<file path="src/rtl/ps2_pkg.sv">
// Shared PS/2 keyboard definitions: receiver FSM encoding and the scancodes
// the VGA stage reacts to.
package ps2_pkg;

  typedef enum logic [1:0] {
    IDLE    = 2'd0,
    DATOS   = 2'd1,
    PARIDAD = 2'd2,
    PARADA  = 2'd3
  } estado_t;

  localparam logic [7:0] BREAK = 8'hF0;
  localparam logic [7:0] UP    = 8'h75;
  localparam logic [7:0] DO    = 8'h72;
  localparam logic [7:0] RI    = 8'h74;
  localparam logic [7:0] LE    = 8'h6B;

endpackage

</file>
<file path="src/rtl/ps2_sync_filtro.sv">
// Two-flop synchronizer plus FILTRO-deep stability filter for the PS/2 clock
// line; emits a one-cycle strobe when the filtered level falls.
module ps2_sync_filtro #(
  parameter int FILTRO = 8
) (
  input  logic CLK,
  input  logic RST,
  input  logic din,
  output logic fall
);

  localparam int CNT_W = (FILTRO > 1) ? $clog2(FILTRO + 1) : 1;

  logic [1:0]       sync_q;
  logic             filt_q;
  logic [CNT_W-1:0] cnt_q;

  // A new level is taken only after FILTRO consecutive samples disagree with
  // the current one, so shorter glitches never reach the edge detector.
  always_ff @(posedge CLK) begin
    if (!RST) begin
      sync_q <= 2'b11;
      filt_q <= 1'b1;
      cnt_q  <= '0;
      fall   <= 1'b0;
    end else begin
      sync_q <= {sync_q[0], din};
      fall   <= 1'b0;
      if (sync_q[1] != filt_q) begin
        if (cnt_q == CNT_W'(FILTRO - 1)) begin
          filt_q <= sync_q[1];
          cnt_q  <= '0;
          fall   <= filt_q;
        end else begin
          cnt_q <= cnt_q + 1'b1;
        end
      end else begin
        cnt_q <= '0;
      end
    end
  end

endmodule

</file>
<file path="src/rtl/ps2_teclado_rx.sv">
// PS/2 keyboard frame receiver (start, 8 data LSB first, parity, stop).
// Build option: define PS2_PARIDAD_CHECK_EN to reject frames with bad odd parity.
//
// state   | meaning
// IDLE    | waiting for a start bit (sampled 0)
// DATOS   | shifting in the 8 data bits
// PARIDAD | capturing the parity bit
// PARADA  | checking the stop bit, publishing or rejecting the byte
module ps2_teclado_rx
  import ps2_pkg::*;
#(
  parameter int FILTRO  = 8,
  parameter int TIMEOUT = 100000
) (
  input  logic       CLK,
  input  logic       RST,
  input  logic       PS2_CLK,
  input  logic       PS2_DATA,
  output logic [7:0] TECLADO_REG,
  output logic [7:0] TECLADO_REG_ANTERIOR,
  output logic       DATO_LISTO,
  output logic       ERROR_TRAMA
);

  localparam int TMO_W = (TIMEOUT > 2) ? $clog2(TIMEOUT) : 1;

  estado_t          state_q, state_d;
  logic [7:0]       shift_q, shift_d;
  logic [2:0]       bits_q, bits_d;
  logic [TMO_W-1:0] tmo_q, tmo_d;
  logic [7:0]       reg_d, ant_d;
  logic             listo_d, error_d;
  logic [1:0]       data_sync_q;
  logic             data_s;
  logic             fall;
  logic             tmo_hit;
  logic             valido;

  ps2_sync_filtro #(.FILTRO(FILTRO)) u_clk_filtro (
    .CLK  (CLK),
    .RST  (RST),
    .din  (PS2_CLK),
    .fall (fall)
  );

  always_ff @(posedge CLK) begin
    if (!RST) data_sync_q <= 2'b11;
    else      data_sync_q <= {data_sync_q[0], PS2_DATA};
  end

  assign data_s  = data_sync_q[1];
  assign tmo_hit = (state_q != IDLE) && (tmo_q == TMO_W'(TIMEOUT - 1));

`ifdef PS2_PARIDAD_CHECK_EN
  logic par_q, par_d;

  always_ff @(posedge CLK) begin
    if (!RST) par_q <= 1'b0;
    else      par_q <= par_d;
  end

  always_comb begin
    par_d = par_q;
    if (fall && state_q == PARIDAD) par_d = data_s;
  end

  assign valido = data_s & (^{shift_q, par_q});
`else
  assign valido = data_s;
`endif

  always_comb begin
    state_d = state_q;
    shift_d = shift_q;
    bits_d  = bits_q;
    reg_d   = TECLADO_REG;
    ant_d   = TECLADO_REG_ANTERIOR;
    listo_d = 1'b0;
    error_d = 1'b0;
    tmo_d   = tmo_q;

    // An edge in the same cycle as the timeout takes priority.
    if (fall) begin
      tmo_d = '0;
      unique case (state_q)
        IDLE: begin
          if (!data_s) begin
            state_d = DATOS;
            bits_d  = 3'd0;
          end
        end
        DATOS: begin
          shift_d = {data_s, shift_q[7:1]};
          bits_d  = bits_q + 3'd1;
          if (bits_q == 3'd7) state_d = PARIDAD;
        end
        PARIDAD: state_d = PARADA;
        PARADA: begin
          state_d = IDLE;
          if (valido) begin
            ant_d   = TECLADO_REG;
            reg_d   = shift_q;
            listo_d = 1'b1;
          end else begin
            error_d = 1'b1;
          end
        end
      endcase
    end else if (tmo_hit) begin
      state_d = IDLE;
      shift_d = '0;
      bits_d  = '0;
      tmo_d   = '0;
      error_d = 1'b1;
    end else if (state_q == IDLE) begin
      tmo_d = '0;
    end else begin
      tmo_d = tmo_q + 1'b1;
    end
  end

  always_ff @(posedge CLK) begin
    if (!RST) begin
      state_q              <= IDLE;
      shift_q              <= '0;
      bits_q               <= '0;
      tmo_q                <= '0;
      TECLADO_REG          <= '0;
      TECLADO_REG_ANTERIOR <= '0;
      DATO_LISTO           <= 1'b0;
      ERROR_TRAMA          <= 1'b0;
    end else begin
      state_q              <= state_d;
      shift_q              <= shift_d;
      bits_q               <= bits_d;
      tmo_q                <= tmo_d;
      TECLADO_REG          <= reg_d;
      TECLADO_REG_ANTERIOR <= ant_d;
      DATO_LISTO           <= listo_d;
      ERROR_TRAMA          <= error_d;
    end
  end

endmodule

</file>
<file path="config.mk">
export PLATFORM = asap7
export DESIGN_NAME = ps2_teclado_rx
export DESIGN_NICKNAME = d
export VERILOG_FILES = /design/src/rtl/ps2_pkg.sv /design/src/rtl/ps2_sync_filtro.sv /design/src/rtl/ps2_teclado_rx.sv
export SDC_FILE = /design/constraint.sdc
export NUM_CORES = 1
export LEC_CHECK = 0
export BUFFER_PORTS_ARGS = -buffer_cell BUFx2_ASAP7_75t_R
export CORE_MARGIN = 1
export CORE_UTILIZATION = 40
export CORNER = BC
export CTS_CLUSTER_DIAMETER = 30
export DETAILED_ROUTE_END_ITERATION = 7
export PLACE_DENSITY = 0.64
export SETUP_SLACK_MARGIN = 20.0
export SYNTH_ARGS = -nofsm -noshare
export SYNTH_HDL_FRONTEND = slang
export SYNTH_SLANG_ARGS = --single-unit
</file>
<file path="constraint.sdc">
# times in ps, capacitances in fF
create_clock -name CLK -period 210 [get_ports CLK]
set_clock_uncertainty 15 [all_clocks]
set_input_delay 10.5 -clock CLK [delete_from_list [all_inputs] [get_ports CLK]]
set_output_delay 10.5 -clock CLK [all_outputs]
set_load 0.5 [all_outputs]
</file>
**Yosys cells after proc, flatten, opt, wreduce, memory -nomap -nowiden**

Cells that the tools add are included.

- Bits in registers: 58
- Bits in latches: 0
- RAM bits: 0
- Bits in read-only memories: 0
- Logic and storage cells: 59
- Memories kept: 0

- Add/sub/neg operators: 3
- Multipliers: 0
- Divide/modulo/power cells: 0
- Order comparisons: 0
- Eq/ne operators: 11
- Shifts and indexed selects: 0
- Multiplexer cells: 17
- Bitwise gates (word level): 2
- Reduce and logical (&&, ||, !) cells: 13

Operator list:

| cell | count |
|---|---|
| 8-bit two-way mux | 3 |
| 17-bit by 1-bit adder with 17-bit output, second input constant | 1 |
| 17-bit equality test, second input constant | 1 |
| 3-bit AND reduction | 5 |
| 3-bit two-way mux | 3 |
| 3-bit != test, second input constant | 3 |
| 2-bit two-way mux | 4 |
| 2-bit case mux with 4 select lines | 1 |
| 3-bit case mux with 2 select lines | 1 |
| 1-bit two-way mux | 5 |
| 4-bit by 1-bit adder with 4-bit output, second input constant | 1 |
| 2-bit equality test, second input constant | 2 |
| 4-bit by 3-bit equality test with 1-bit output, second input constant | 1 |
| 2-bit AND reduction | 2 |
| 2-bit nonzero test | 2 |
| 4-bit OR reduction | 1 |
| 3-bit by 1-bit adder with 3-bit output, second input constant | 1 |
| 3-bit equality test, second input constant | 1 |
| 3-bit OR reduction | 1 |
| 2-bit by 1-bit equality test with 1-bit output, second input constant | 1 |
| 2-bit zero test | 1 |
| 2-bit != test, second input constant | 1 |
| 1-bit inverter | 2 |
| 1-bit logical AND | 1 |
| 1-bit != test | 1 |

**Longest topological paths before layout**

Gate-level depths: netlist of run 1.

- Depth in word-level cells: 4
- Mapped depth: 5
- Gate-level depth less buffers: 4

**Modules after synthesis**

Synthesis of run 1 repeated with hierarchy kept, for this count alone.

- Cell total of the unflattened synthesis: 254
- Area, all modules: 35.240 µm²

By module, submodules not included:

| module | instances | cells an instance | area each (µm²) | sequential area each (µm²) |
|---|---|---|---|---|
| ps2_teclado_rx | 1 | 225 | 30.866 | 14.580 |
| ps2_sync_filtro | 1 | 29 | 4.374 | 2.333 |

**Least setup slack after synthesis of run 1**

OpenSTA, ideal clock, no wires.

- Path kind: flip-flop to flip-flop
- From: reg tmo_q[0]
- To: reg tmo_q[10]
- Library setup time: 10.1 ps
- Data arrival time: 187.3 ps
- Required time: 184.9 ps
- Setup slack: -2.4 ps
- Cell stages (with the launch flop): 5
- Path buffers: 0
- Path through: DFFHQNx1 OR5x1 OR5x1 OA21x2 OA211x2

- Cells in the longest elaborated chain, start to end: 3

Ends and longest elaborated chain:

| what | line | text |
|---|---|---|
| start, declared | ps2_teclado_rx.sv:30 | `logic [TMO_W-1:0] tmo_q, tmo_d;` |
| start signal, assigned | ps2_teclado_rx.sv:136 | `tmo_q <= tmo_d;` |
| branches (longest 3 deep; another with 17-bit by 1-bit adder with 17-bit output) | - |  |

Several ways; the timed one is not identified.
A chain may end at the register's enable or synchronous reset.

**Final worst setup path of run 1**

- From: reg tmo_q[0]
- To: reg ERROR_TRAMA

- Cells in the longest elaborated chain, start to end: 4

Ends and longest elaborated chain:

| what | line | text |
|---|---|---|
| 17-bit equality test | ps2_teclado_rx.sv:52 | `assign tmo_hit = (state_q != IDLE) && (tmo_q == TMO_W'(TIMEOUT - 1));` |
| 1-bit logical AND | ps2_teclado_rx.sv:52 |  |
| 1-bit two-way mux | ps2_teclado_rx.sv:109 | `end else if (tmo_hit) begin` |
| 1-bit two-way mux | ps2_teclado_rx.sv:83 | `if (fall) begin` |
| end signal, assigned | ps2_teclado_rx.sv:140 | `ERROR_TRAMA <= error_d;` |
| end, declared | ps2_teclado_rx.sv:22 | `output logic ERROR_TRAMA` |

Every way passes these cells.

==> results of run 1 <==
==> power breakdown <==
group	switching [mW]	leakage (nW)	internal, mW	total [mW]
registers	0.00126	9.46	0.414	0.416
clock network	0.148	1.07	0.146	0.294
logic	0.00736	19.9	0.00699	0.0144
==> layer usage <==
layer,share of wire [%],vias to the layer above
M3,45,77
M1,-,1015
M4,5.0,22
M7,0,-
M6,0,0
M2,46,1277
M5,3.2,0
==> metrics by stage <==
step | util [%] | hold WS, ps | area, um2 | power (mW) | setup TNS (ps)
after floorplan | - | 0.0514 | 36.1 | 0.440 | -4.03
after global placement | 46.5 | 11.5 | 40.3 | 0.442 | 0
after detailed placement | 46.5 | 11.6 | 40.3 | 0.442 | 0
after CTS | 49.9 | 6.43 | 43.3 | 0.729 | 0
after global routing | 50.1 | 6.04 | 43.4 | 0.745 | 0
final | 50.1 | 7.98 | 43.4 | 0.724 | 0
==> cells by family (layout without fill, tap and decap cells) <==
group	after synthesis	after routing
buf+inv	45	105
flops	58	58
compound gates	48	48
xor+xnor	4	4
simple gates	109	109
==> cells in the mapped netlist (2+ instances only) <==
cell type / number
INVx1: 33
BUFx2: 10
NAND2x1: 38
DFFHQNx1: 58
OA21x2: 10
AND5x1: 2
AND4x2: 8
OR4x1: 5
OR3x1: 7
OR3x4: 2
OR2x2: 11
OAI21x1: 9
AND2x2: 7
AO221x1: 2
AND3x1: 17
NOR2x1: 5
XOR2x2: 4
OA211x2: 21
AO21x1: 2
OR5x1: 5
==> worst max-delay path: stages (launching register included) <==
cell and delay, ps:
DFFHQNx2 48, OR5x1 32, OR5x1 39, OR3x2 36, AOI21x1 10
==> sequential cells by signal (all words and copies together), names as in the netlist <==
signal                cells
bits_q                    3
u_clk_filtro.filt_q       1
TECLADO_REG               8
shift_q                   8
DATO_LISTO                1
u_clk_filtro.sync_q       2
ERROR_TRAMA               1
u_clk_filtro.cnt_q        4
data_sync_q               2
state_q                   2
u_clk_filtro.fall         1
TECLADO_REG_ANTERIOR      8
tmo_q                    17
==> cell type report <==
| type | count | area share (%) |
|---|---|---|
| Clock inverter | 1 | 0.168 |
| Tap cell | 68 | 4.57 |
| Timing Repair Buffer | 58 | 11.1 |
| Clock buffer | 13 | 3.12 |
| Sequential cell | 58 | 39.0 |
| Multi-Input combinational cell | 161 | 38.7 |
| Inverter | 33 | 3.32 |
==> worst max path at each step <==
stage,start,to,slack (ps)
after floorplan,tmo_q[0]$_SDFF_PP0_,tmo_q[10]$_SDFF_PP0_,-1
after global placement,tmo_q[0]$_SDFF_PP0_,shift_q[1]$_SDFFE_PN0P_,0.8
after detailed placement,tmo_q[0]$_SDFF_PP0_,shift_q[1]$_SDFFE_PN0P_,1
after CTS,tmo_q[0]$_SDFF_PP0_,bits_q[2]$_SDFFE_PN0P_,17
after global routing,tmo_q[0]$_SDFF_PP0_,ERROR_TRAMA$_SDFF_PN0_,13
final,tmo_q[0]$_SDFF_PP0_,ERROR_TRAMA$_SDFF_PN0_,17
==> what timing repair did <==
action / in CTS / in global routing
hold buffers: 12 / 0
resized for setup: 8 / 0
setup buffers: 5 / 1
endpoints found under the setup margin: 25 / 29
pin swaps: 5 / 10
hold endpoints to repair: 20 / 0
==> impl_metrics.ini, run 1 <==
[place]
post-place-ws_ps = 1.17
dp_hpwl_um = 387
portBuffers = 21
gp_congestion = 0.516
dp_cells = 360

[timing]
post-route-period-util_pct = 91.8
final.min_clock_period_ps = 193
setup_violations = 0
slew_violations = 0
slew_headroom_pct = 86.3
grt_setup_unrepaired = true
fmax_mhz = 5190
finalHoldViolCount = 0
layout_setup_ws_ps = 17.2
worst_slew_pin_slew_ps = 43.9

[grt]
grt_remaining_overflow = 0
grt_usage_pct = 5.67
top_usage_layer = M2
grt_max_degree = 24
use_m3_pct = 10.2
gr-usage-m2_pct = 13.4
use_m4_pct = 1.62
grt_pass1_wl_um = 988
first_global_vias = 2270

[cells_and_area]
layout_common_cells = DFFHQNx1, BUFx2, NAND2x1, INVx1
fill_cells = 438
final_common_cell = DFFHQNx1
diodes = 0
seq_area_um2 = 16.9
final_cells = 392
multi_input_comb_area_um2 = 16.8
nets = 325
areaGrowthSynthToFinish_pct = 20.9
final_layout_size_suffix_gt1_share_pct = 43.8

[pwr]
powerDensity_mw_per_mm2 = 16700
ir_drop_uv = 5050
leakagePower_nw = 30.4

[synthesis]
ys_top_cells_by_area = DFFHQNx1, NAND2x1, OA211x2, AND3x1, INVx1
synth_largest_area_cell = DFFHQNx1
synthArstFlopShare_pct = 0
synth_compound_area_share_pct = 16.1
ys.warnings.count = 1
seq_area_frac_synth_pct = 47.1
synth_seq_cells = 58
synth_nets = 268
synthDistinctLibCells = 28
synthXorXnorAreaFrac_pct = 1.79
synth-simple-area-share_pct = 28.3
synth.avg_cell_area_um2 = 0.136
synthCells = 264
syn-cell-area_um2 = 35.9
synth_comb_area_leader = simple AND/OR/NAND/NOR gates
synth_flop_cell = DFFHQNx1
synth_fa_ha_area_share_pct = 0
netlist.area_leader.share_pct = 47.1

[clocking]
clock_sinks = 58
cts_buffers = 9
cts_max_path_buffers = 2
clk_latency_ps = 44
root_buffer = BUFx2
cts_max_level = 3
cts_tree = built
path_clk_slew_ps = 21

[hold_path]
timing.hold.worst_path_depth = 5
min_to = state_q[0]$_SDFFE_PN0P_
hold_path_startpoint = RST
holdCritPathClass = in -> reg

[floorplan]
ioPinCount = 22
fp.dieH_um = 11.5
die_area_um2 = 132
chipWidth_um = 11.5
num_rows = 34
start_util_pct = 41.4
fp.coreArea_um2 = 86.8

[routing]
ant_nets = 0
drt_wl_total_um = 563
drt-m2-wl_um = 259
wl_per_cell_um = 1.44
drt-pass1-iter-count = 4
wl_m3_um = 256
wl_m4_um = 28
via_per_inst = 6.10
drt-initial-drc-count = 81
vias = 2391
drc = 0

[setup_path]
required_ps = 228
end_kind = register
cp.arrival_ps = 211
rr_endpoint = ERROR_TRAMA$_SDFF_PN0_
rr_worst_depth = 4
critical_path_peak_fanout = 9
cp-start-kind = register
r2r_slack_ps = 17
r2r_start = tmo_q[0]$_SDFF_PP0_
critPathKind = reg -> reg

[run_status]
status = finished clean

[run]
cap_violations = 0
(Power assumes the default switching activity.)
==> run 2, diff against run 1 <==
CORE_UTILIZATION = 30   (was 40)
PLACE_DENSITY = 0.52   (was 0.64)
==> run 2 against run 1 <==
- final area increased by 2.4%
- clock power increased by 17%
- largest power group unchanged
- sequential cell count unchanged
- largest cell class unchanged
- highest routed layer unchanged
==> impl_metrics.ini, run 2 (synthesized netlist as in run 1, its figures left out) <==
[place]
dp_hpwl_um = 400
portBuffers = 21
placed_area_um2 = 40.6
gp_congestion = 0.498
dp_cells = 370

[floorplan]
chipWidth_um = 12.9
num_rows = 40
ioPinCount = 22
fp.dieH_um = 12.9
fp.coreArea_um2 = 118
die_area_um2 = 168
start_util_pct = 30.5

[clocking]
cts_buffers = 9
cts_max_level = 3
clock_sinks = 58
cts_tree = built
root_buffer = BUFx4
clk_latency_ps = 46
path_clk_slew_ps = 15
cts_max_path_buffers = 2

[run]
cap_violations = 0

[routing]
via_per_inst = 5.82
wl_per_cell_um = 1.43
wl_m3_um = 280
vias = 2380
drc = 0
drt-initial-drc-count = 53
drt-m2-wl_um = 258
wl_m4_um = 35
highest_layer = M5
drt_wl_total_um = 583
drt-pass1-iter-count = 4
ant_nets = 0

[setup_path]
path_delay_family = simple AND/OR/NAND/NOR gates
end_kind = register
endpoint = tmo_q[1]$_SDFF_PP0_
crit_start = tmo_q[2]$_SDFF_PP0_
cp.arrival_ps = 224
crit_chain = OR5x1 -> OR5x1 -> OA21x2 -> BUFx6f -> AND2x4
cpMostUsedCell = OR5x1
required_ps = 237
rr_worst_depth = 5
cp-start-kind = register
r2r_slack_ps = 13
critical_path_peak_fanout = 8
worstSetupPathDepth = 5
max_stage_delay_ps = 42
r2r_start = tmo_q[2]$_SDFF_PP0_
critPathKind = reg -> reg
rr_endpoint = tmo_q[1]$_SDFF_PP0_
critPathBufInv = 1
cp_slowest_cell = DFFHQNx1

[pwr]
leakagePower_nw = 31.3
ir_drop_uv = 5770
powerDensity_mw_per_mm2 = 17500

[cells_and_area]
finalInstanceArea_um2 = 44.4
fill_cells = 573
areaGrowthSynthToFinish_pct = 23.7
final_common_cell = DFFHQNx1
largest_reg_flops = 17
final_layout_size_suffix_gt1_share_pct = 45.3
largest_register = tmo_q
layout_common_cells = DFFHQNx1, NAND2x1, BUFx2, INVx1, BUFx3
final_cells = 409
nets = 328
diodes = 0

[timing]
slew_violations = 0
fmax_mhz = 5080
post-route-period-util_pct = 93.7
worst_slew_pin_slew_ps = 45.6
final.min_clock_period_ps = 197
finalHoldViolCount = 0
setup_violations = 0
slew_headroom_pct = 85.7
grt_setup_unrepaired = true

[grt]
grt_usage_pct = 4.59
first_global_vias = 2287
grt_pass1_wl_um = 987
grt_max_degree = 27
grt_remaining_overflow = 0

[hold_path]
holdCritPathClass = in -> reg

[run_status]
status = finished clean
run 2: cell count changes in the layout (fill, tap and decap cells not counted), sizes merged:
cell,delta
BUF,+6
INV,-1
run 2: metrics by stage:
step           power, mW  util, %  hold WS [ps]  setup TNS, ps  setup slack [ps]
2_1_floorplan      0.440        -        0.0514          -4.03             -1.32
3_5_place_dp       0.442     34.5          11.8              0              11.8
3_3_place_gp       0.442     34.5          11.7              0              12.4
6_report           0.778     37.7          7.31              0              13.3
4_1_cts            0.784     36.9          6.27              0              12.9
5_1_grt            0.798     37.7          7.55              0              8.25
run 2: worst min-delay path by stage:
stage                  start  slack [ps]  depth (start not counted)                                 to
finish                   RST           7                          5   u_clk_filtro.filt_q$_SDFFE_PN1P_
global route             RST           8                          5             bits_q[0]$_SDFFE_PN0P_
CTS                      RST           6                          5             bits_q[0]$_SDFFE_PN0P_
detailed placement   PS2_CLK          12                          2  u_clk_filtro.sync_q[0]$_SDFF_PN1_
global placement     PS2_CLK          12                          2  u_clk_filtro.sync_q[0]$_SDFF_PN1_
floorplan           PS2_DATA        0.05                          1          data_sync_q[0]$_SDFF_PN1_
run 2: area by class of cell:
cell class | instances | area (um2) | area share, %
inverters | 33 | 1.46 | 3.28
flip-flops and latches | 58 | 17.0 | 38.2
well taps | 80 | 2.33 | 5.25
clock buffers | 16 | 1.81 | 4.07
multi-input cells | 161 | 16.9 | 37.9
repair buffers | 61 | 5.03 | 11.3
run 2: timing repair:
item	in CTS	in global routing
cloned	1	0
hold endpoints to repair	15	0
resized for setup	3	4
setup endpoints to repair	28	37
hold buffers	12	0
pin swaps	5	7
setup buffers	0	10
run 2: power by group:
group | internal [mW] | leakage (nW) | switching, mW
clock | 0.196 | 1.39 | 0.148
sequential | 0.417 | 9.55 | 0.00128
combinational | 0.00699 | 20.3 | 0.00748
total | 0.620 | 31.3 | 0.157
run 2: worst reg2reg max path, delay by kind of cell, from the launching register on:
family,cells,stage delay (ps)
buffers and inverters,1,20
AO/OA/AOI/OAI,1,28
flip-flops,1,42
AND/OR/NAND/NOR,3,88
run 2: layer usage:
layer,track usage [%],vias to the layer above
M1,-,1023
M2,10.1,1278
M3,8.86,67
M4,2.27,12
M5,1.31,0
M6,0,0
M7,0,-
==> run 3, diff against run 2 <==
CORE_UTILIZATION = 45   (was 30)
PLACE_DENSITY = 0.7   (was 0.52)
SETUP_SLACK_MARGIN = default   (was 20.0)
==> run 3 against run 2 <==
- non-clock buffer count down 11
- critical path depth unchanged
- maximum frequency down 1.9%
- via count down 2.7%
- die area down 29%
==> impl_metrics.ini, run 3 (synthesized netlist as in run 1, its figures left out) <==
[clocking]
cts_buffers = 9
post_cts_resized = 0
clock_sinks = 58
path_clk_slew_ps = 23
cts_max_level = 3
cts_tree = built
root_buffer = BUFx2
clk_latency_ps = 45
cts_max_path_buffers = 2

[timing]
holdWs_ps = 3.59
setup_violations = 0
slew_violations = 0
grt_setup_unrepaired = false
final.min_clock_period_ps = 200
slew_headroom_pct = 84.7
finalHoldViolCount = 0
worst_slew_pin_slew_ps = 49.1
fmax_mhz = 4990
post-route-period-util_pct = 95.5

[routing]
drt-initial-drc-count = 77
drt-pass1-iter-count = 4
wl_per_cell_um = 1.46
via_per_inst = 6.06
drt_wl_total_um = 557
vias = 2315
drc = 0
ant_nets = 0

[floorplan]
start_util_pct = 47.0
num_rows = 32
chipWidth_um = 10.9
ioPinCount = 22
fp.coreArea_um2 = 76.5
fp.dieH_um = 10.9
die_area_um2 = 120

[place]
dp_hpwl_um = 387
placed_area_um2 = 40.1
gp_congestion = 0.545
portBuffers = 21

[setup_path]
critPathKind = reg -> reg
crit_start = tmo_q[3]$_SDFF_PP0_
rr_endpoint = tmo_q[1]$_SDFF_PP0_
cp.arrival_ps = 229
endpoint = tmo_q[1]$_SDFF_PP0_
rr_worst_depth = 5
critical_path_peak_fanout = 7
r2r_slack_ps = 10
required_ps = 238
end_kind = register
r2r_start = tmo_q[3]$_SDFF_PP0_
cp-start-kind = register

[cells_and_area]
areaGrowthSynthToFinish_pct = 20.7
nets = 317
layout_common_cells = DFFHQNx1, BUFx2, NAND2x1, INVx1, OA211x2
largest_register = tmo_q
final_layout_size_suffix_gt1_share_pct = 42.1
fill_cells = 382
largest_reg_flops = 17
final_common_cell = DFFHQNx1
diodes = 0
finalInstanceArea_um2 = 43.3

[pwr]
swShare_pct = 19.0
p_switching_mw = 0.168
p_int_mw = 0.717
ir_drop_uv = 6420
pwr-share-seq_pct = 46.9
clkPwrFrac_pct = 51.4
total_power_mw = 0.885
pwr-share-comb_pct = 1.7
leakagePower_nw = 29.7
powerDensity_mw_per_mm2 = 20400

[grt]
grt_usage_pct = 6.12
grt_max_degree = 24
first_global_vias = 2228
grt_remaining_overflow = 0
grt_pass1_wl_um = 969

[hold_path]
holdCritPathClass = in -> reg

[run_status]
status = finished clean

[run]
cap_violations = 0
-- run 3: cell count changes in the layout (fill, tap and decap cells not counted), moves of 4 or more --
cell,change
BUFx2,+8
BUFx3,-8
BUFx4f,-4
BUFx4,-9
-- run 3: final cells by class --
class	count	area, um2	share of cell area (%)
multi-input cells	161	16.7	38.6
flip-flops and latches	58	16.9	39.1
repair buffers	50	3.97	9.15
well taps	64	1.87	4.31
clock buffers	16	2.42	5.58
inverters	33	1.44	3.33
-- run 3: what timing repair did --
item	in CTS	in global routing
setup buffers	0	0
endpoints found under the setup margin	0	0
hold buffers	11	0
hold endpoints to repair	25	0
-- run 3: per-layer routing --
layer / part of all wire [%] / GRT usage (%) / routed length [um]
M7: 0 / 0 / 0
M6: 0 / 0 / 0
M5: 3.4 / 2.97 / 19
M4: 5.7 / 1.79 / 32
M3: 46 / 11.2 / 258
M2: 44 / 14.1 / 246
-- run 3: power groups by stage --
stage / combinational, mW / sequential [mW] / clock, mW
after floorplan: 0.00807 / 0.432 / 0
after global placement: 0.0102 / 0.433 / 0
after detailed placement: 0.0102 / 0.433 / 0
after CTS: 0.0146 / 0.415 / 0.459
after global routing: 0.0155 / 0.416 / 0.473
final: 0.0148 / 0.415 / 0.455
-- run 3: worst min-delay path by stage --
stage	start	endpoint	slack, ps	depth (start not counted)
6_report	RST	u_clk_filtro.sync_q[1]$_SDFF_PN1_	4	5
5_1_grt	RST	u_clk_filtro.filt_q$_SDFFE_PN1P_	4	5
4_1_cts	RST	u_clk_filtro.sync_q[1]$_SDFF_PN1_	2	5
3_5_place_dp	PS2_CLK	u_clk_filtro.sync_q[0]$_SDFF_PN1_	12	2
3_3_place_gp	PS2_CLK	u_clk_filtro.sync_q[0]$_SDFF_PN1_	12	2
2_1_floorplan	PS2_DATA	data_sync_q[0]$_SDFF_PN1_	0.05	1
-- run 3: worst max-delay path: stages (launching register included) --
cell	delay (ps)
DFFHQNx1	45
OR5x1	37
OR5x1	38
OA21x2	27
BUFx3	21
AND2x4	16
-- run 3: through the flow --
stage	setup TNS (ps)	utilization, %	std cells	worst slack (ps)
6_report	0	56.7	382	9.55
5_1_grt	0	56.7	382	6.07
4_1_cts	0	56.7	382	10.9
3_5_place_dp	0	52.4	355	9.97
3_3_place_gp	0	52.4	355	12.6
2_1_floorplan	-5.02	-	264	-1.56
